`src/rtl/word_frame_tx.sv`:
```
// UART frame transmitter: takes a 32-bit capture word plus channel index and sends it as a
// 7-byte frame (sync, channel, data MSB byte first, checksum) in 8N1 format, LSB first.
module word_frame_tx #(
  parameter int         BAUD_PRESCALER = 434,
  parameter int         CH_BITS        = 2,
  parameter logic [7:0] SYNC_BYTE      = 8'hA5
) (
  input  logic               i_clk,
  input  logic               i_rst,
  input  logic [31:0]        i_data,
  input  logic [CH_BITS-1:0] i_ch,
  input  logic               i_valid,
  output logic               o_ready,
  output logic               o_busy,
  output logic               tx
);

  localparam int               CNT_W     = $clog2(BAUD_PRESCALER);
  localparam logic [CNT_W-1:0] CNT_LAST  = CNT_W'(BAUD_PRESCALER - 1);
  localparam logic [2:0]       LAST_BYTE = 3'd6;
  localparam logic [2:0]       LAST_BIT  = 3'd7;

  typedef enum logic [1:0] {
    S_IDLE,
    S_START,
    S_DATA,
    S_STOP
  } state_t;

  state_t             state;
  logic [CNT_W-1:0]   baud_cnt;
  logic [2:0]         bit_idx;
  logic [2:0]         byte_idx;
  logic [7:0]         shift_reg;
  logic [31:0]        data_q;
  logic [CH_BITS-1:0] ch_q;
  logic               busy_q;
  logic               tx_q;

  logic               accept;
  logic               bit_end;
  logic [7:0]         ch_byte;
  logic [7:0]         checksum;
  logic [7:0]         next_byte;

  assign o_ready = (state == S_IDLE) && !i_rst;
  assign accept  = i_valid && o_ready;
  assign bit_end = (baud_cnt == CNT_LAST);
  assign o_busy  = busy_q;
  assign tx      = tx_q;

  assign ch_byte  = 8'(ch_q);
  assign checksum = SYNC_BYTE + ch_byte + data_q[31:24] + data_q[23:16]
                  + data_q[15:8] + data_q[7:0];

  // Byte that follows the one currently indexed by byte_idx.
  always_comb begin
    next_byte = checksum;
    case (byte_idx)
      3'd0:    next_byte = ch_byte;
      3'd1:    next_byte = data_q[31:24];
      3'd2:    next_byte = data_q[23:16];
      3'd3:    next_byte = data_q[15:8];
      3'd4:    next_byte = data_q[7:0];
      default: next_byte = checksum;
    endcase
  end

  always_ff @(posedge i_clk) begin
    if (i_rst) begin
      state     <= S_IDLE;
      tx_q      <= 1'b1;
      busy_q    <= 1'b0;
      baud_cnt  <= '0;
      bit_idx   <= '0;
      byte_idx  <= '0;
      shift_reg <= '0;
      data_q    <= '0;
      ch_q      <= '0;
    end else begin
      case (state)
        S_IDLE: begin
          if (accept) begin
            data_q    <= i_data;
            ch_q      <= i_ch;
            shift_reg <= SYNC_BYTE;
            tx_q      <= 1'b0;
            busy_q    <= 1'b1;
            baud_cnt  <= '0;
            bit_idx   <= '0;
            byte_idx  <= '0;
            state     <= S_START;
          end
        end

        S_START: begin
          if (bit_end) begin
            baud_cnt <= '0;
            bit_idx  <= '0;
            tx_q     <= shift_reg[0];
            state    <= S_DATA;
          end else begin
            baud_cnt <= baud_cnt + 1'b1;
          end
        end

        S_DATA: begin
          if (bit_end) begin
            baud_cnt <= '0;
            if (bit_idx == LAST_BIT) begin
              tx_q  <= 1'b1;
              state <= S_STOP;
            end else begin
              shift_reg <= shift_reg >> 1;
              tx_q      <= shift_reg[1];
              bit_idx   <= bit_idx + 1'b1;
            end
          end else begin
            baud_cnt <= baud_cnt + 1'b1;
          end
        end

        // The stop bit flows straight into the next start bit so bytes have no gaps.
        S_STOP: begin
          if (bit_end) begin
            baud_cnt <= '0;
            if (byte_idx == LAST_BYTE) begin
              busy_q <= 1'b0;
              state  <= S_IDLE;
            end else begin
              byte_idx  <= byte_idx + 1'b1;
              shift_reg <= next_byte;
              tx_q      <= 1'b0;
              state     <= S_START;
            end
          end else begin
            baud_cnt <= baud_cnt + 1'b1;
          end
        end

        default: begin
          tx_q   <= 1'b1;
          busy_q <= 1'b0;
          state  <= S_IDLE;
        end
      endcase
    end
  end

endmodule

```
`config.mk`:
```
export PLATFORM = ihp-sg13g2
export DESIGN_NAME = word_frame_tx
export DESIGN_NICKNAME = d
export VERILOG_FILES = /design/src/rtl/word_frame_tx.sv
export SDC_FILE = /design/constraint.sdc
export NUM_CORES = 1
export LEC_CHECK = 0
export BUFFER_PORTS_ARGS = -buffer_cell sg13g2_buf_2
export CAP_MARGIN = 20
export CORE_UTILIZATION = 45
export CTS_CLUSTER_DIAMETER = 50
export DETAILED_ROUTE_END_ITERATION = 8
export PLACE_DENSITY = 0.69
export SYNTH_ARGS = -nofsm -noshare
export SYNTH_HDL_FRONTEND = slang
export SYNTH_SLANG_ARGS = --single-unit
```
`constraint.sdc`:
```
create_clock -name i_clk -period 2.7 [get_ports i_clk]
set_input_delay 0.135 -clock i_clk [delete_from_list [all_inputs] [get_ports i_clk]]
set_output_delay 0.135 -clock i_clk [all_outputs]
set_load 0.01 [all_outputs]
```
After elaboration in Yosys (flattened, before gate mapping)
Cells that the tools add are included.
{ "classes": {"addsub": 8, "mul": 0, "n_div": 0, "n_lt_le_gt_ge": 0, "eq_ne": 18, "n_shift": 0, "mux": 36, "n_bitwise": 0, "n_reduce_logical": 16} }
{ "ops": {"columns": ["cell", "n"], "rows": [
  ["$mux 8", 5],
  ["$pmux 8 s5", 1],
  ["$add 8x8->8", 4],
  ["$pmux 8 s3", 1],
  ["$mux 3", 6],
  ["$mux 9", 2],
  ["$pmux 9 s2", 1],
  ["$ne 2x2->1 const B", 8],
  ["$reduce_and 5->1", 3],
  ["$mux 1", 10],
  ["$mux 2", 5],
  ["$add 9x1->9 const B", 1],
  ["$eq 3x3->1 const B", 3],
  ["$eq 9x9->1 const B", 1],
  ["$pmux 3 s3", 1],
  ["$add 8x2->8 const A", 1],
  ["$pmux 2 s4", 1],
  ["$reduce_and 4->1", 2],
  ["$add 3x1->3 const B", 2],
  ["$eq 3x2->1 const B", 2],
  ["$pmux 3 s2", 1],
  ["$reduce_and 6->1", 1],
  ["$reduce_bool 3->1", 2],
  ["$eq 2x2->1 const B", 2],
  ["11 further kinds", 12]
]} }
{ "word_totals": {"register_bits": 61, "latchBits": 0, "ram_bits": 0, "romBits": 0, "output_inout_bits": 3, "mem_count": 0} }

Longest topological paths before layout
Gate-level depths: netlist of the first run.
{ "logic_depth": {"word_depth": 9, "depth_mapped": 14} }

Worst setup path after synthesis of the first run
No wires, ideal clock.
{ "synth_path": {"path_type": "register -> register", "from": "register data_q[9]", "to": "register shift_reg[7]", "setup_ps": 127, "arrival_time_ps": 1884, "path_slack_ps": 689, "stages_incl_launch_ff": 15, "path_buffers": 2, "period_less_slack_ps": 2011, "path_cell_list": "dfrbpq_1 buf_8 o21ai_1 nand2_2 xnor2_1 a221oi_1 buf_4 or3_2 a221oi_1 or3_1 o21ai_1 or4_1 nand4_1 xnor2_1 o21ai_1"} }
{ "synth_via": {"elab_chain_cells": 6} }
{ "synth_rtl": {"columns": ["item", "line_no", "source"], "rows": [
  ["from (decl)", "35", "logic [31:0] data_q;"],
  ["from (signal assigned)", "84", "data_q <= i_data;"],
  ["$add 8x8->8 (2 in a row)", "54", "+ data_q[15:8] + data_q[7:0];"],
  ["$pmux 8 s5", "59", "case (byte_idx)"],
  ["$mux 8", "127", "if (byte_idx == LAST_BYTE) begin"],
  ["$mux 8", "125", "if (bit_end) begin"],
  ["$pmux 8 s3", "81", "case (state)"],
  ["to (signal assigned)", "114", "shift_reg <= shift_reg >> 1;"],
  ["to (signal assigned)", "132", "shift_reg <= next_byte;"],
  ["to (decl)", "34", "logic [7:0] shift_reg;"]
]} }
Every way passes these cells. The select of a mux whose other input is x is not followed.
A chain may end at the register's enable or synchronous reset.

Worst setup path after layout of the first run
{ "layout_path": {"from": "register data_q[17]", "to": "register shift_reg[7]"} }
{ "layout_via": {"elab_chain_cells": 7} }
{ "layout_rtl": {"columns": ["item", "line_no", "source"], "rows": [
  ["$add 8x8->8", "53", "assign checksum = SYNC_BYTE + ch_byte + data_q[31:24] + data_q[23:16]"],
  ["$add 8x8->8 (2 in a row)", "54", null],
  ["$pmux 8 s5", "59", null],
  ["$mux 8", "127", null],
  ["$mux 8", "125", null],
  ["$pmux 8 s3", "81", null]
]} }
Every way passes these cells. The select of a mux whose other input is x is not followed.

==> flow_metrics.env, run 1 <==
export IMPL_outcome="finished with violations"
export IMPL_failed_checks="max-fanout violations"
export IMPL_drt_drc_violations_left=0
export IMPL_timing_max_cap_violations=0
export IMPL_final_min_period_over_clock_period=0.8841
export IMPL_final_cell_mix="71 x sg13g2_o21ai_1, 61 x sg13g2_dfrbpq_1, 61 x sg13g2_tiehi"
export IMPL_ant_nets=0
export IMPL_setup_ws_ps=313.1
export IMPL_grt_start_max_net_pins=17
export IMPL_critPathCaptureType="flip-flop"
export IMPL_ys_ff_latch=61
export IMPL_share_seq_of_total_power=0.523
export IMPL_timing_max_transition_violations_final=0
export IMPL_post_cts_setup_buffer_count=0
export IMPL_fmaxAchievable_mhz=418.9
export IMPL_timing_critical_path_cells="xnor2_1 > mux2_1 > a21oi_2 > a221oi_1 > or3_2 > a221oi_1 > or3_1 > o21ai_1 > or4_1 > nand4_1 > xnor2_1 > o21ai_1"
export IMPL_clk_latency_ps=330
export IMPL_cts_hold_buffers_added=35
export IMPL_track_usage=0.07240
export IMPL_timing_clock_skew_ps=9.273
export IMPL_route_final_wire_length_mm=14.40
export IMPL_drt_first_iter_violations=240
export IMPL_timing_critical_path_from_type="flip-flop"
export IMPL_area_growth_pct=21.40
export IMPL_hp_class="primary input to flip-flop"
export IMPL_dp_final_hpwl_mm=10.98
export IMPL_boundary_pin_count=40
export IMPL_start_util=0.4634
export IMPL_netSwitchingPower_mw=0.5592
export IMPL_design_final_nets=739
export IMPL_power_report_internal_total_mw=1.962
export IMPL_critPathArrivalTime_ps=2590
export IMPL_fp_row_count=34
export IMPL_antenna_cells_inserted=0
export IMPL_cp_data_required_time_ps=2900
export IMPL_worst_slew_pin_slew_ps=371.1
export IMPL_setup_violations_final=0
export IMPL_critical_path_max_fanout=5
export IMPL_grt_first_pass_wirelength_mm=24.21
export IMPL_layout_filler_cells=936
export IMPL_first_pass_iters=4
export IMPL_fp_dieW_um=166.9
export IMPL_first_global_vias=4215
export IMPL_yosys_cell_types_count=36
export IMPL_critical_path_top_delay_family="compound AO/OA/AOI/OAI gates"
export IMPL_fin_setup_tns_ps=0
export IMPL_share_comb_of_total_power=0.193
export IMPL_synth_avg_cell_area_um2=14.09
export IMPL_maxSlewHeadroom=0.8520
export IMPL_timing_hold_violations_final=0
export IMPL_number_of_buffers_and_inverters_on_the_critical_path=0
export IMPL_cts_buffers=17
export IMPL_post_cts_resized=0
export IMPL_tritoncts_num_sinks=61
export IMPL_cts_root_to_sink_buffers=2
export IMPL_layout_commonest_cell="sg13g2_o21ai_1"
export IMPL_grt_overflow_total=0
export IMPL_die_y_um=166.9
export IMPL_route_detailed_vias_per_inst=5.883
export IMPL_timing_setup_critical_path_class="flip-flop to flip-flop"
export IMPL_ir_worst_vdd_mv=4.035
export IMPL_cts_tree="done"
export IMPL_taps=0
export IMPL_via_count=4136
export IMPL_place_gp_congestion=0.4922
export IMPL_fraction_of_final_layout_cells_sized_beyond_drive_strength_1=0.09246
export IMPL_largest_register_ffs=32
export IMPL_cts_root_buffer="sg13g2_buf_4"
export IMPL_h_tree_depth=4
export IMPL_place_port_buffers=39
export IMPL_cp_slowest_cell="sg13g2_a221oi_1"
export IMPL_critical_path_max_stage_delay_ps=360
export IMPL_ys_warnings_count=1
export IMPL_synth_sequential_area_ratio=0.3815
export IMPL_antenna_found_initial=0
export IMPL_post_place_ws_ps=349.4
export IMPL_fanout_violations=1
export IMPL_finalWorstPathRequiredPeriod_ps=2387
export IMPL_floorplan_core_area_mm2=0.01690
export IMPL_synth_cells=556
export IMPL_pwr_density_cell_mw_per_mm2=265.1
export IMPL_routedWlPerCell_um=20.49
export IMPL_synthesis_area_mm2=0.007833
export IMPL_clk_pin_slew_ps=30
export IMPL_clock_power_share=0.285
export IMPL_grt_setup_unrepaired="false"
export IMPL_floorplan_die_area_mm2=0.02787
export IMPL_power_static_leakage_nw=515.6
export IMPL_power_switching_fraction=0.2218
export IMPL_postLayoutCoreUtil=0.5626
worst paths after layout:
kind              startpoint           end  slack [ps]  cells after the start
setup / recovery  data_q[17]  shift_reg[7]         310                     12
hold / removal       i_valid   baud_cnt[0]         130                      4
setup reg to reg  data_q[17]  shift_reg[7]         310                     12
hold reg to reg   bit_idx[2]    bit_idx[2]         290                      2
worst reg2reg max path, stage by stage, from the launching register on:
cell	delay, ps
sg13g2_dfrbpq_1	230
sg13g2_xnor2_1	200
sg13g2_mux2_1	170
sg13g2_a21oi_2	90
sg13g2_a221oi_1	360
sg13g2_or3_2	210
sg13g2_a221oi_1	80
sg13g2_or3_1	150
sg13g2_o21ai_1	250
sg13g2_or4_1	170
sg13g2_nand4_1	130
sg13g2_xnor2_1	130
sg13g2_o21ai_1	90
logic make-up (layout without fill, tap and decap cells):
logic type,Yosys count,in the layout,share of synthesized area
compound gates,151,151,0.1941
xor+xnor,49,49,0.09081
buf+inv,54,141,0.05259
flops,61,61,0.3815
mux,11,11,0.02595
other cells,1,61,0.0009266
simple gates,229,229,0.2541
cell type report:
cell class	count	area (um^2)	area share
timing repair buffer	109	1179	0.1240
inverter	12	65.32	0.006869
multi-input combinational	440	4425	0.4654
clock buffer	17	391.9	0.04121
sequential	61	2988	0.3143
tie	61	442.7	0.04656
clock inverter	3	16.33	0.001717
stage by stage:
step	hold slack, ps	std cells	cell area [um^2]	power (mW)
detailed placement	287.6	648	8529	1.776
CTS	107.9	703	9509	2.537
finish	129.0	703	9509	2.521
global route	126.3	703	9509	2.642
floorplan	230.6	616	8268	1.695
global placement	282.1	648	8529	1.765
cells in the mapped netlist:
cell type        number  area share
sg13g2_a21o_1        17       0.028
sg13g2_a21oi_1       40       0.046
sg13g2_a21oi_2        2      0.0037
sg13g2_a221oi_1      11       0.020
sg13g2_a22oi_1       10       0.014
sg13g2_and2_1         6      0.0069
sg13g2_and3_1         2      0.0032
sg13g2_and4_1         3      0.0056
sg13g2_and4_2         1      0.0021
sg13g2_buf_1         36       0.033
sg13g2_buf_2          2      0.0023
sg13g2_buf_4          3      0.0056
sg13g2_buf_8          1      0.0030
sg13g2_dfrbpq_1      61        0.38
sg13g2_inv_1         12      0.0083
sg13g2_mux2_1         9       0.021
sg13g2_mux2_2         2      0.0051
sg13g2_nand2_1       53       0.049
sg13g2_nand2_2        1      0.0014
sg13g2_nand2b_1      36       0.042
sg13g2_nand3_1       12       0.014
sg13g2_nand3b_1       4      0.0065
sg13g2_nand4_1        7      0.0097
sg13g2_nor2_1        54       0.050
sg13g2_nor2b_1       12       0.014
sg13g2_nor3_1        16       0.019
sg13g2_nor4_1         4      0.0056
sg13g2_o21ai_1       71       0.082
sg13g2_or2_1          8      0.0093
sg13g2_or2_2          2      0.0028
sg13g2_or3_1          4      0.0065
sg13g2_or3_2          1      0.0019
sg13g2_or4_1          3      0.0056
sg13g2_tiehi          1     0.00093
sg13g2_xnor2_1       40       0.074
sg13g2_xor2_1         9       0.017
metal layers:
| layer | vias up | wire, um | global-route usage |
|---|---|---|---|
| Metal5 | - | 11 | 0 |
| Metal3 | 81 | 6197 | 0.1123 |
| Metal4 | 2 | 453 | 0.002290 |
| Metal2 | 1855 | 7743 | 0.1837 |
| Metal1 | 2198 | - | - |
power groups by stage:
stage / clock (mW) / sequential [mW] / combinational (mW)
2_1_floorplan: 0 / 1.31 / 0.384
3_3_place_gp: 0 / 1.33 / 0.437
3_5_place_dp: 0 / 1.33 / 0.446
4_1_cts: 0.739 / 1.32 / 0.480
5_1_grt: 0.779 / 1.32 / 0.539
6_report: 0.718 / 1.32 / 0.486
No activity file was read; power rests on OpenSTA's default activity.
==> inputs of run 2 (changes only) <==
Settings changed: PLACE_DENSITY 0.69 to unset, PLACE_DENSITY_LB_ADDON set to 0.08.
==> flow_metrics.env, run 2 (synthesis results as in run 1) <==
export IMPL_timing_max_cap_violations=0
export IMPL_track_usage=0.07494
export IMPL_cts_root_buffer="sg13g2_buf_4"
export IMPL_layout_filler_cells=947
export IMPL_fin_setup_tns_ps=0
export IMPL_worst_slew_pin_slew_ps=364.7
export IMPL_place_port_buffers=39
export IMPL_cts_buffers=17
export IMPL_post_place_ws_ps=343.2
export IMPL_route_final_wire_length_mm=14.86
export IMPL_floorplan_die_area_mm2=0.02787
export IMPL_grt_first_pass_wirelength_mm=24.44
export IMPL_h_tree_depth=4
export IMPL_timing_max_transition_violations_final=0
export IMPL_die_y_um=166.9
export IMPL_antenna_found_initial=0
export IMPL_largest_register_ffs=32
export IMPL_final_cell_mix="71 x sg13g2_o21ai_1, 61 x sg13g2_dfrbpq_1, 61 x sg13g2_tiehi"
export IMPL_failed_checks="negative hold slack, max-fanout violations"
export IMPL_fmaxAchievable_mhz=417.7
export IMPL_hp_class="primary input to flip-flop"
export IMPL_dp_final_hpwl_mm=11.38
export IMPL_critical_path_max_stage_delay_ps=360
export IMPL_cts_root_to_sink_buffers=2
export IMPL_cts_tree="done"
export IMPL_maxSlewHeadroom=0.8545
export IMPL_design_final_nets=740
export IMPL_ir_worst_vdd_mv=4.425
export IMPL_route_detailed_vias_per_inst=5.773
export IMPL_timing_setup_critical_path_class="flip-flop to flip-flop"
export IMPL_totalPowerFinal_mw=2.526
export IMPL_area_growth_pct=21.38
export IMPL_cp_data_required_time_ps=2900
export IMPL_final_min_period_over_clock_period=0.8867
export IMPL_multi_input_comb_area_mm2=0.004425
export IMPL_fanout_violations=1
export IMPL_drt_drc_violations_left=0
export IMPL_grt_setup_unrepaired="false"
export IMPL_start_util=0.4634
export IMPL_postLayoutCoreUtil=0.5625
export IMPL_place_gp_congestion=0.5025
export IMPL_timing_hold_violations_final=1
export IMPL_layout_commonest_cell="sg13g2_o21ai_1"
export IMPL_fraction_of_final_layout_cells_sized_beyond_drive_strength_1=0.09233
export IMPL_antenna_cells_inserted=0
export IMPL_first_pass_iters=4
export IMPL_power_static_leakage_nw=513.4
export IMPL_via_count=4064
export IMPL_drt_first_iter_violations=234
export IMPL_clk_latency_ps=330
export IMPL_setup_violations_final=0
export IMPL_first_global_vias=4122
export IMPL_timing_critical_path_cells="xnor2_1 > mux2_1 > a21oi_2 > a221oi_1 > or3_2 > a221oi_1 > or3_1 > o21ai_1 > or4_1 > nand4_1 > xnor2_1 > o21ai_1"
export IMPL_regToRegSetupSlack_ps=310
export IMPL_critPathArrivalTime_ps=2600
export IMPL_fp_dieW_um=166.9
export IMPL_critical_path_max_fanout=5
export IMPL_boundary_pin_count=40
export IMPL_pwr_density_cell_mw_per_mm2=265.6
export IMPL_routedWlPerCell_um=21.11
export IMPL_floorplan_core_area_mm2=0.01690
export IMPL_ant_nets=0
export IMPL_finalWorstPathRequiredPeriod_ps=2394
export IMPL_tritoncts_num_sinks=61
export IMPL_critPathCaptureType="flip-flop"
export IMPL_timing_clock_skew_ps=4.568
export IMPL_outcome="finished with violations"
export IMPL_setup_ws_ps=305.9
export IMPL_grt_overflow_total=0
export IMPL_timing_critical_path_from_type="flip-flop"
export IMPL_post_cts_setup_buffer_count=0
export IMPL_taps=0
export IMPL_storage_element_area_mm2=0.002988
export IMPL_grt_start_max_net_pins=17
export IMPL_holdWs_ps=-4.399
export IMPL_fp_row_count=34
export IMPL_clk_pin_slew_ps=30
export IMPL_cp_slowest_cell="sg13g2_a221oi_1"
==> run 2: cell types whose count changed in the layout (fill, tap and decap cells not counted), sizes merged <==
cell,before,now
buf,91,93
dlygate4sd3,35,34
==> run 2: worst max-delay path, delay by kind of cell (launching register included) <==
family	cells	cell delay, ps
xor gates and xnor gates	2	330
DFF	1	230
and+or+nand+nor	4	660
muxes	1	170
AOI/OAI and AO/OA	5	870
==> run 2: power breakdown <==
group	switching [mW]	internal, mW	total (mW)
clock	0.269	0.449	0.719
sequential	0.0392	1.28	1.32
combinational	0.255	0.231	0.486
==> run 2: timing repair <==
action	4_1_cts	5_1_grt
resized for setup	0	0
endpoints found under the hold margin	34	0
hold buffers	34	0
==> run 2: path summary, 6_finish.rpt <==
path / start / end / depth (start not counted)
max reg2reg: data_q[1] / shift_reg[7] / 12
min: i_data[9] / data_q[9] / 3
min reg2reg: bit_idx[2] / bit_idx[2] / 2
max: data_q[1] / shift_reg[7] / 12
==> run 2: stage by stage <==
step | area (um^2) | instances
2_1_floorplan | 8268 | 616
3_3_place_gp | 8544 | 650
3_5_place_dp | 8544 | 650
4_1_cts | 9507 | 704
5_1_grt | 9507 | 704
6_report | 9507 | 704
==> run 2: final cells by class <==
cell class | instances | area share
multi-input cells | 440 | 0.4655
clock buffers | 17 | 0.04122
tie cells | 61 | 0.04656
clock inverters | 3 | 0.001718
flip-flops and latches | 61 | 0.3143
repair buffers | 110 | 0.1239
inverters | 12 | 0.006870
==> run 2: metal layers <==
layer   vias up  global-route usage  wire (um)
Metal1     2191                   -          -
Metal2     1818              0.1889       7842
Metal3       55              0.1189       6765
Metal4        0                   0        251
Metal5        -                   0          0
==> inputs of run 3 (changes only) <==
Settings changed: CORE_UTILIZATION 45 to 43.
==> flow_metrics.env, run 3 (synthesis results as in run 1) <==
export IMPL_critPathArrivalTime_ps=2570
export IMPL_route_final_wire_length_mm=14.93
export IMPL_route_detailed_vias_per_inst=5.757
export IMPL_timing_clock_skew_ps=11.34
export IMPL_boundary_pin_count=40
export IMPL_final_cell_mix="71 x sg13g2_o21ai_1, 61 x sg13g2_dfrbpq_1, 61 x sg13g2_tiehi"
export IMPL_setup_ws_ps=326.4
export IMPL_cts_buffers=17
export IMPL_drt_drc_violations_left=0
export IMPL_fanout_violations=1
export IMPL_antenna_found_initial=0
export IMPL_cts_tree="done"
export IMPL_routedWlPerCell_um=21.29
export IMPL_dp_final_hpwl_mm=11.31
export IMPL_layout_filler_cells=1039
export IMPL_finalWorstPathRequiredPeriod_ps=2374
export IMPL_fp_dieW_um=170.0
export IMPL_timing_critical_path_from_type="flip-flop"
export IMPL_numPlacedInstances=648
export IMPL_top_layer_used="Metal4"
export IMPL_post_cts_resized=0
export IMPL_drt_first_iter_violations=174
export IMPL_place_gp_congestion=0.4885
export IMPL_detail_route_wirelength_metal2_mm=7.796
export IMPL_fin_setup_tns_ps=0
export IMPL_critical_path_max_fanout=5
export IMPL_post_place_ws_ps=386.5
export IMPL_grt_overflow_total=0
export IMPL_critPathCaptureType="flip-flop"
export IMPL_ir_worst_vdd_mv=4.630
export IMPL_area_growth_pct=20.99
export IMPL_timing_rr_end="shift_reg[7]"
export IMPL_wl_metal4_um=289
export IMPL_track_usage=0.07284
export IMPL_grt_start_max_net_pins=17
export IMPL_cts_root_buffer="sg13g2_buf_4"
export IMPL_tritoncts_num_sinks=61
export IMPL_regToRegStartpoint="data_q[17]"
export IMPL_metal3_length_mm=6.841
export IMPL_clk_pin_slew_ps=30
export IMPL_pwr_density_cell_mw_per_mm2=267.0
export IMPL_start_util=0.4405
export IMPL_design_final_nets=737
export IMPL_final_cell_count_no_fill=701
export IMPL_cts_hold_buffers_added=33
export IMPL_fmaxAchievable_mhz=421.3
export IMPL_final_min_period_over_clock_period=0.8791
export IMPL_h_tree_depth=4
export IMPL_floorplan_core_area_mm2=0.01778
export IMPL_cts_root_to_sink_buffers=2
export IMPL_r2r_worst_path_cells=12
export IMPL_start_point_of_the_critical_path="data_q[17]"
export IMPL_die_y_um=170.0
export IMPL_outcome="finished with violations"
export IMPL_holdWs_ps=-0.07649
export IMPL_grt_first_pass_wirelength_mm=24.36
export IMPL_post_cts_setup_buffer_count=0
export IMPL_antenna_cells_inserted=0
export IMPL_regToRegSetupSlack_ps=330
export IMPL_place_port_buffers=39
export IMPL_worst_slew_pin_slew_ps=357.1
export IMPL_ant_nets=0
export IMPL_failed_checks="negative hold slack, max-fanout violations"
export IMPL_fp_row_count=35
export IMPL_hp_class="primary input to flip-flop"
export IMPL_crit_end="shift_reg[7]"
export IMPL_first_pass_iters=5
export IMPL_maxSlewHeadroom=0.8576
export IMPL_timing_max_cap_violations=0
export IMPL_setup_violations_final=0
export IMPL_timing_setup_critical_path_class="flip-flop to flip-flop"
export IMPL_grt_setup_unrepaired="false"
export IMPL_largest_register_ffs=32
export IMPL_timing_max_transition_violations_final=0
export IMPL_via_count=4036
export IMPL_postLayoutCoreUtil=0.5330
export IMPL_floorplan_die_area_mm2=0.02889
export IMPL_fraction_of_final_layout_cells_sized_beyond_drive_strength_1=0.09272
export IMPL_taps=0
export IMPL_power_static_leakage_nw=565.0
export IMPL_first_global_vias=4089
export IMPL_timing_hold_violations_final=1
export IMPL_layout_commonest_cell="sg13g2_o21ai_1"
export IMPL_cp_data_required_time_ps=2900
export IMPL_clk_latency_ps=340
run 3: cell types whose count changed in the layout (fill, tap and decap cells not counted), sizes merged:
cell / delta
buf: -2
dlygate4sd3: -1
run 3: power breakdown:
group          total (mW)  switching, mW  internal [mW]
combinational       0.486          0.256          0.230
clock               0.725          0.276          0.449
sequential           1.32         0.0376           1.28
run 3: worst max-delay path, stage by stage (launching register included):
cell and delay [ps]:
sg13g2_dfrbpq_1 230, sg13g2_xnor2_1 200, sg13g2_mux2_1 170, sg13g2_a21oi_2 90
sg13g2_a221oi_1 350, sg13g2_or3_2 200, sg13g2_a221oi_1 70, sg13g2_or3_1 150
sg13g2_o21ai_1 250, sg13g2_or4_1 170, sg13g2_nand4_1 140, sg13g2_xnor2_1 120
sg13g2_o21ai_1 90
run 3: final cells by class:
type,count,area (um^2),area share
clock buffer,17,391.9,0.04136
sequential,61,2988,0.3153
clock inverter,3,16.33,0.001723
timing repair buffer,107,1147,0.1210
inverter,12,65.32,0.006893
multi-input combinational,440,4425,0.4670
tie,61,442.7,0.04672
run 3: through the flow:
| step | cell area, um^2 | power, mW | hold WS (ps) |
|---|---|---|---|
| 3_3_place_gp | 8529 | 1.772 | 284.9 |
| 5_1_grt | 9477 | 2.650 | 24.42 |
| 6_report | 9477 | 2.530 | -0.07649 |
| 3_5_place_dp | 8529 | 1.779 | 294.9 |
| 4_1_cts | 9477 | 2.547 | 4.409 |
| 2_1_floorplan | 8268 | 1.695 | 230.6 |
run 3: per-layer routing:
metal	track usage	up-vias
Metal1	-	2189
Metal2	0.1728	1778
Metal3	0.1225	69
Metal4	0.001266	0
Metal5	0	-
run 3: worst min path at each step:
stage          slack [ps]  cells after the start          to       start
2_1_floorplan         230                      2     ch_q[0]     i_ch[0]
3_3_place_gp          280                      2  bit_idx[2]  bit_idx[2]
3_5_place_dp          290                      2  bit_idx[0]  bit_idx[0]
4_1_cts                 4                      3   data_q[9]   i_data[9]
5_1_grt                20                      3   data_q[9]   i_data[9]
6_report            -0.08                      3   data_q[9]   i_data[9]
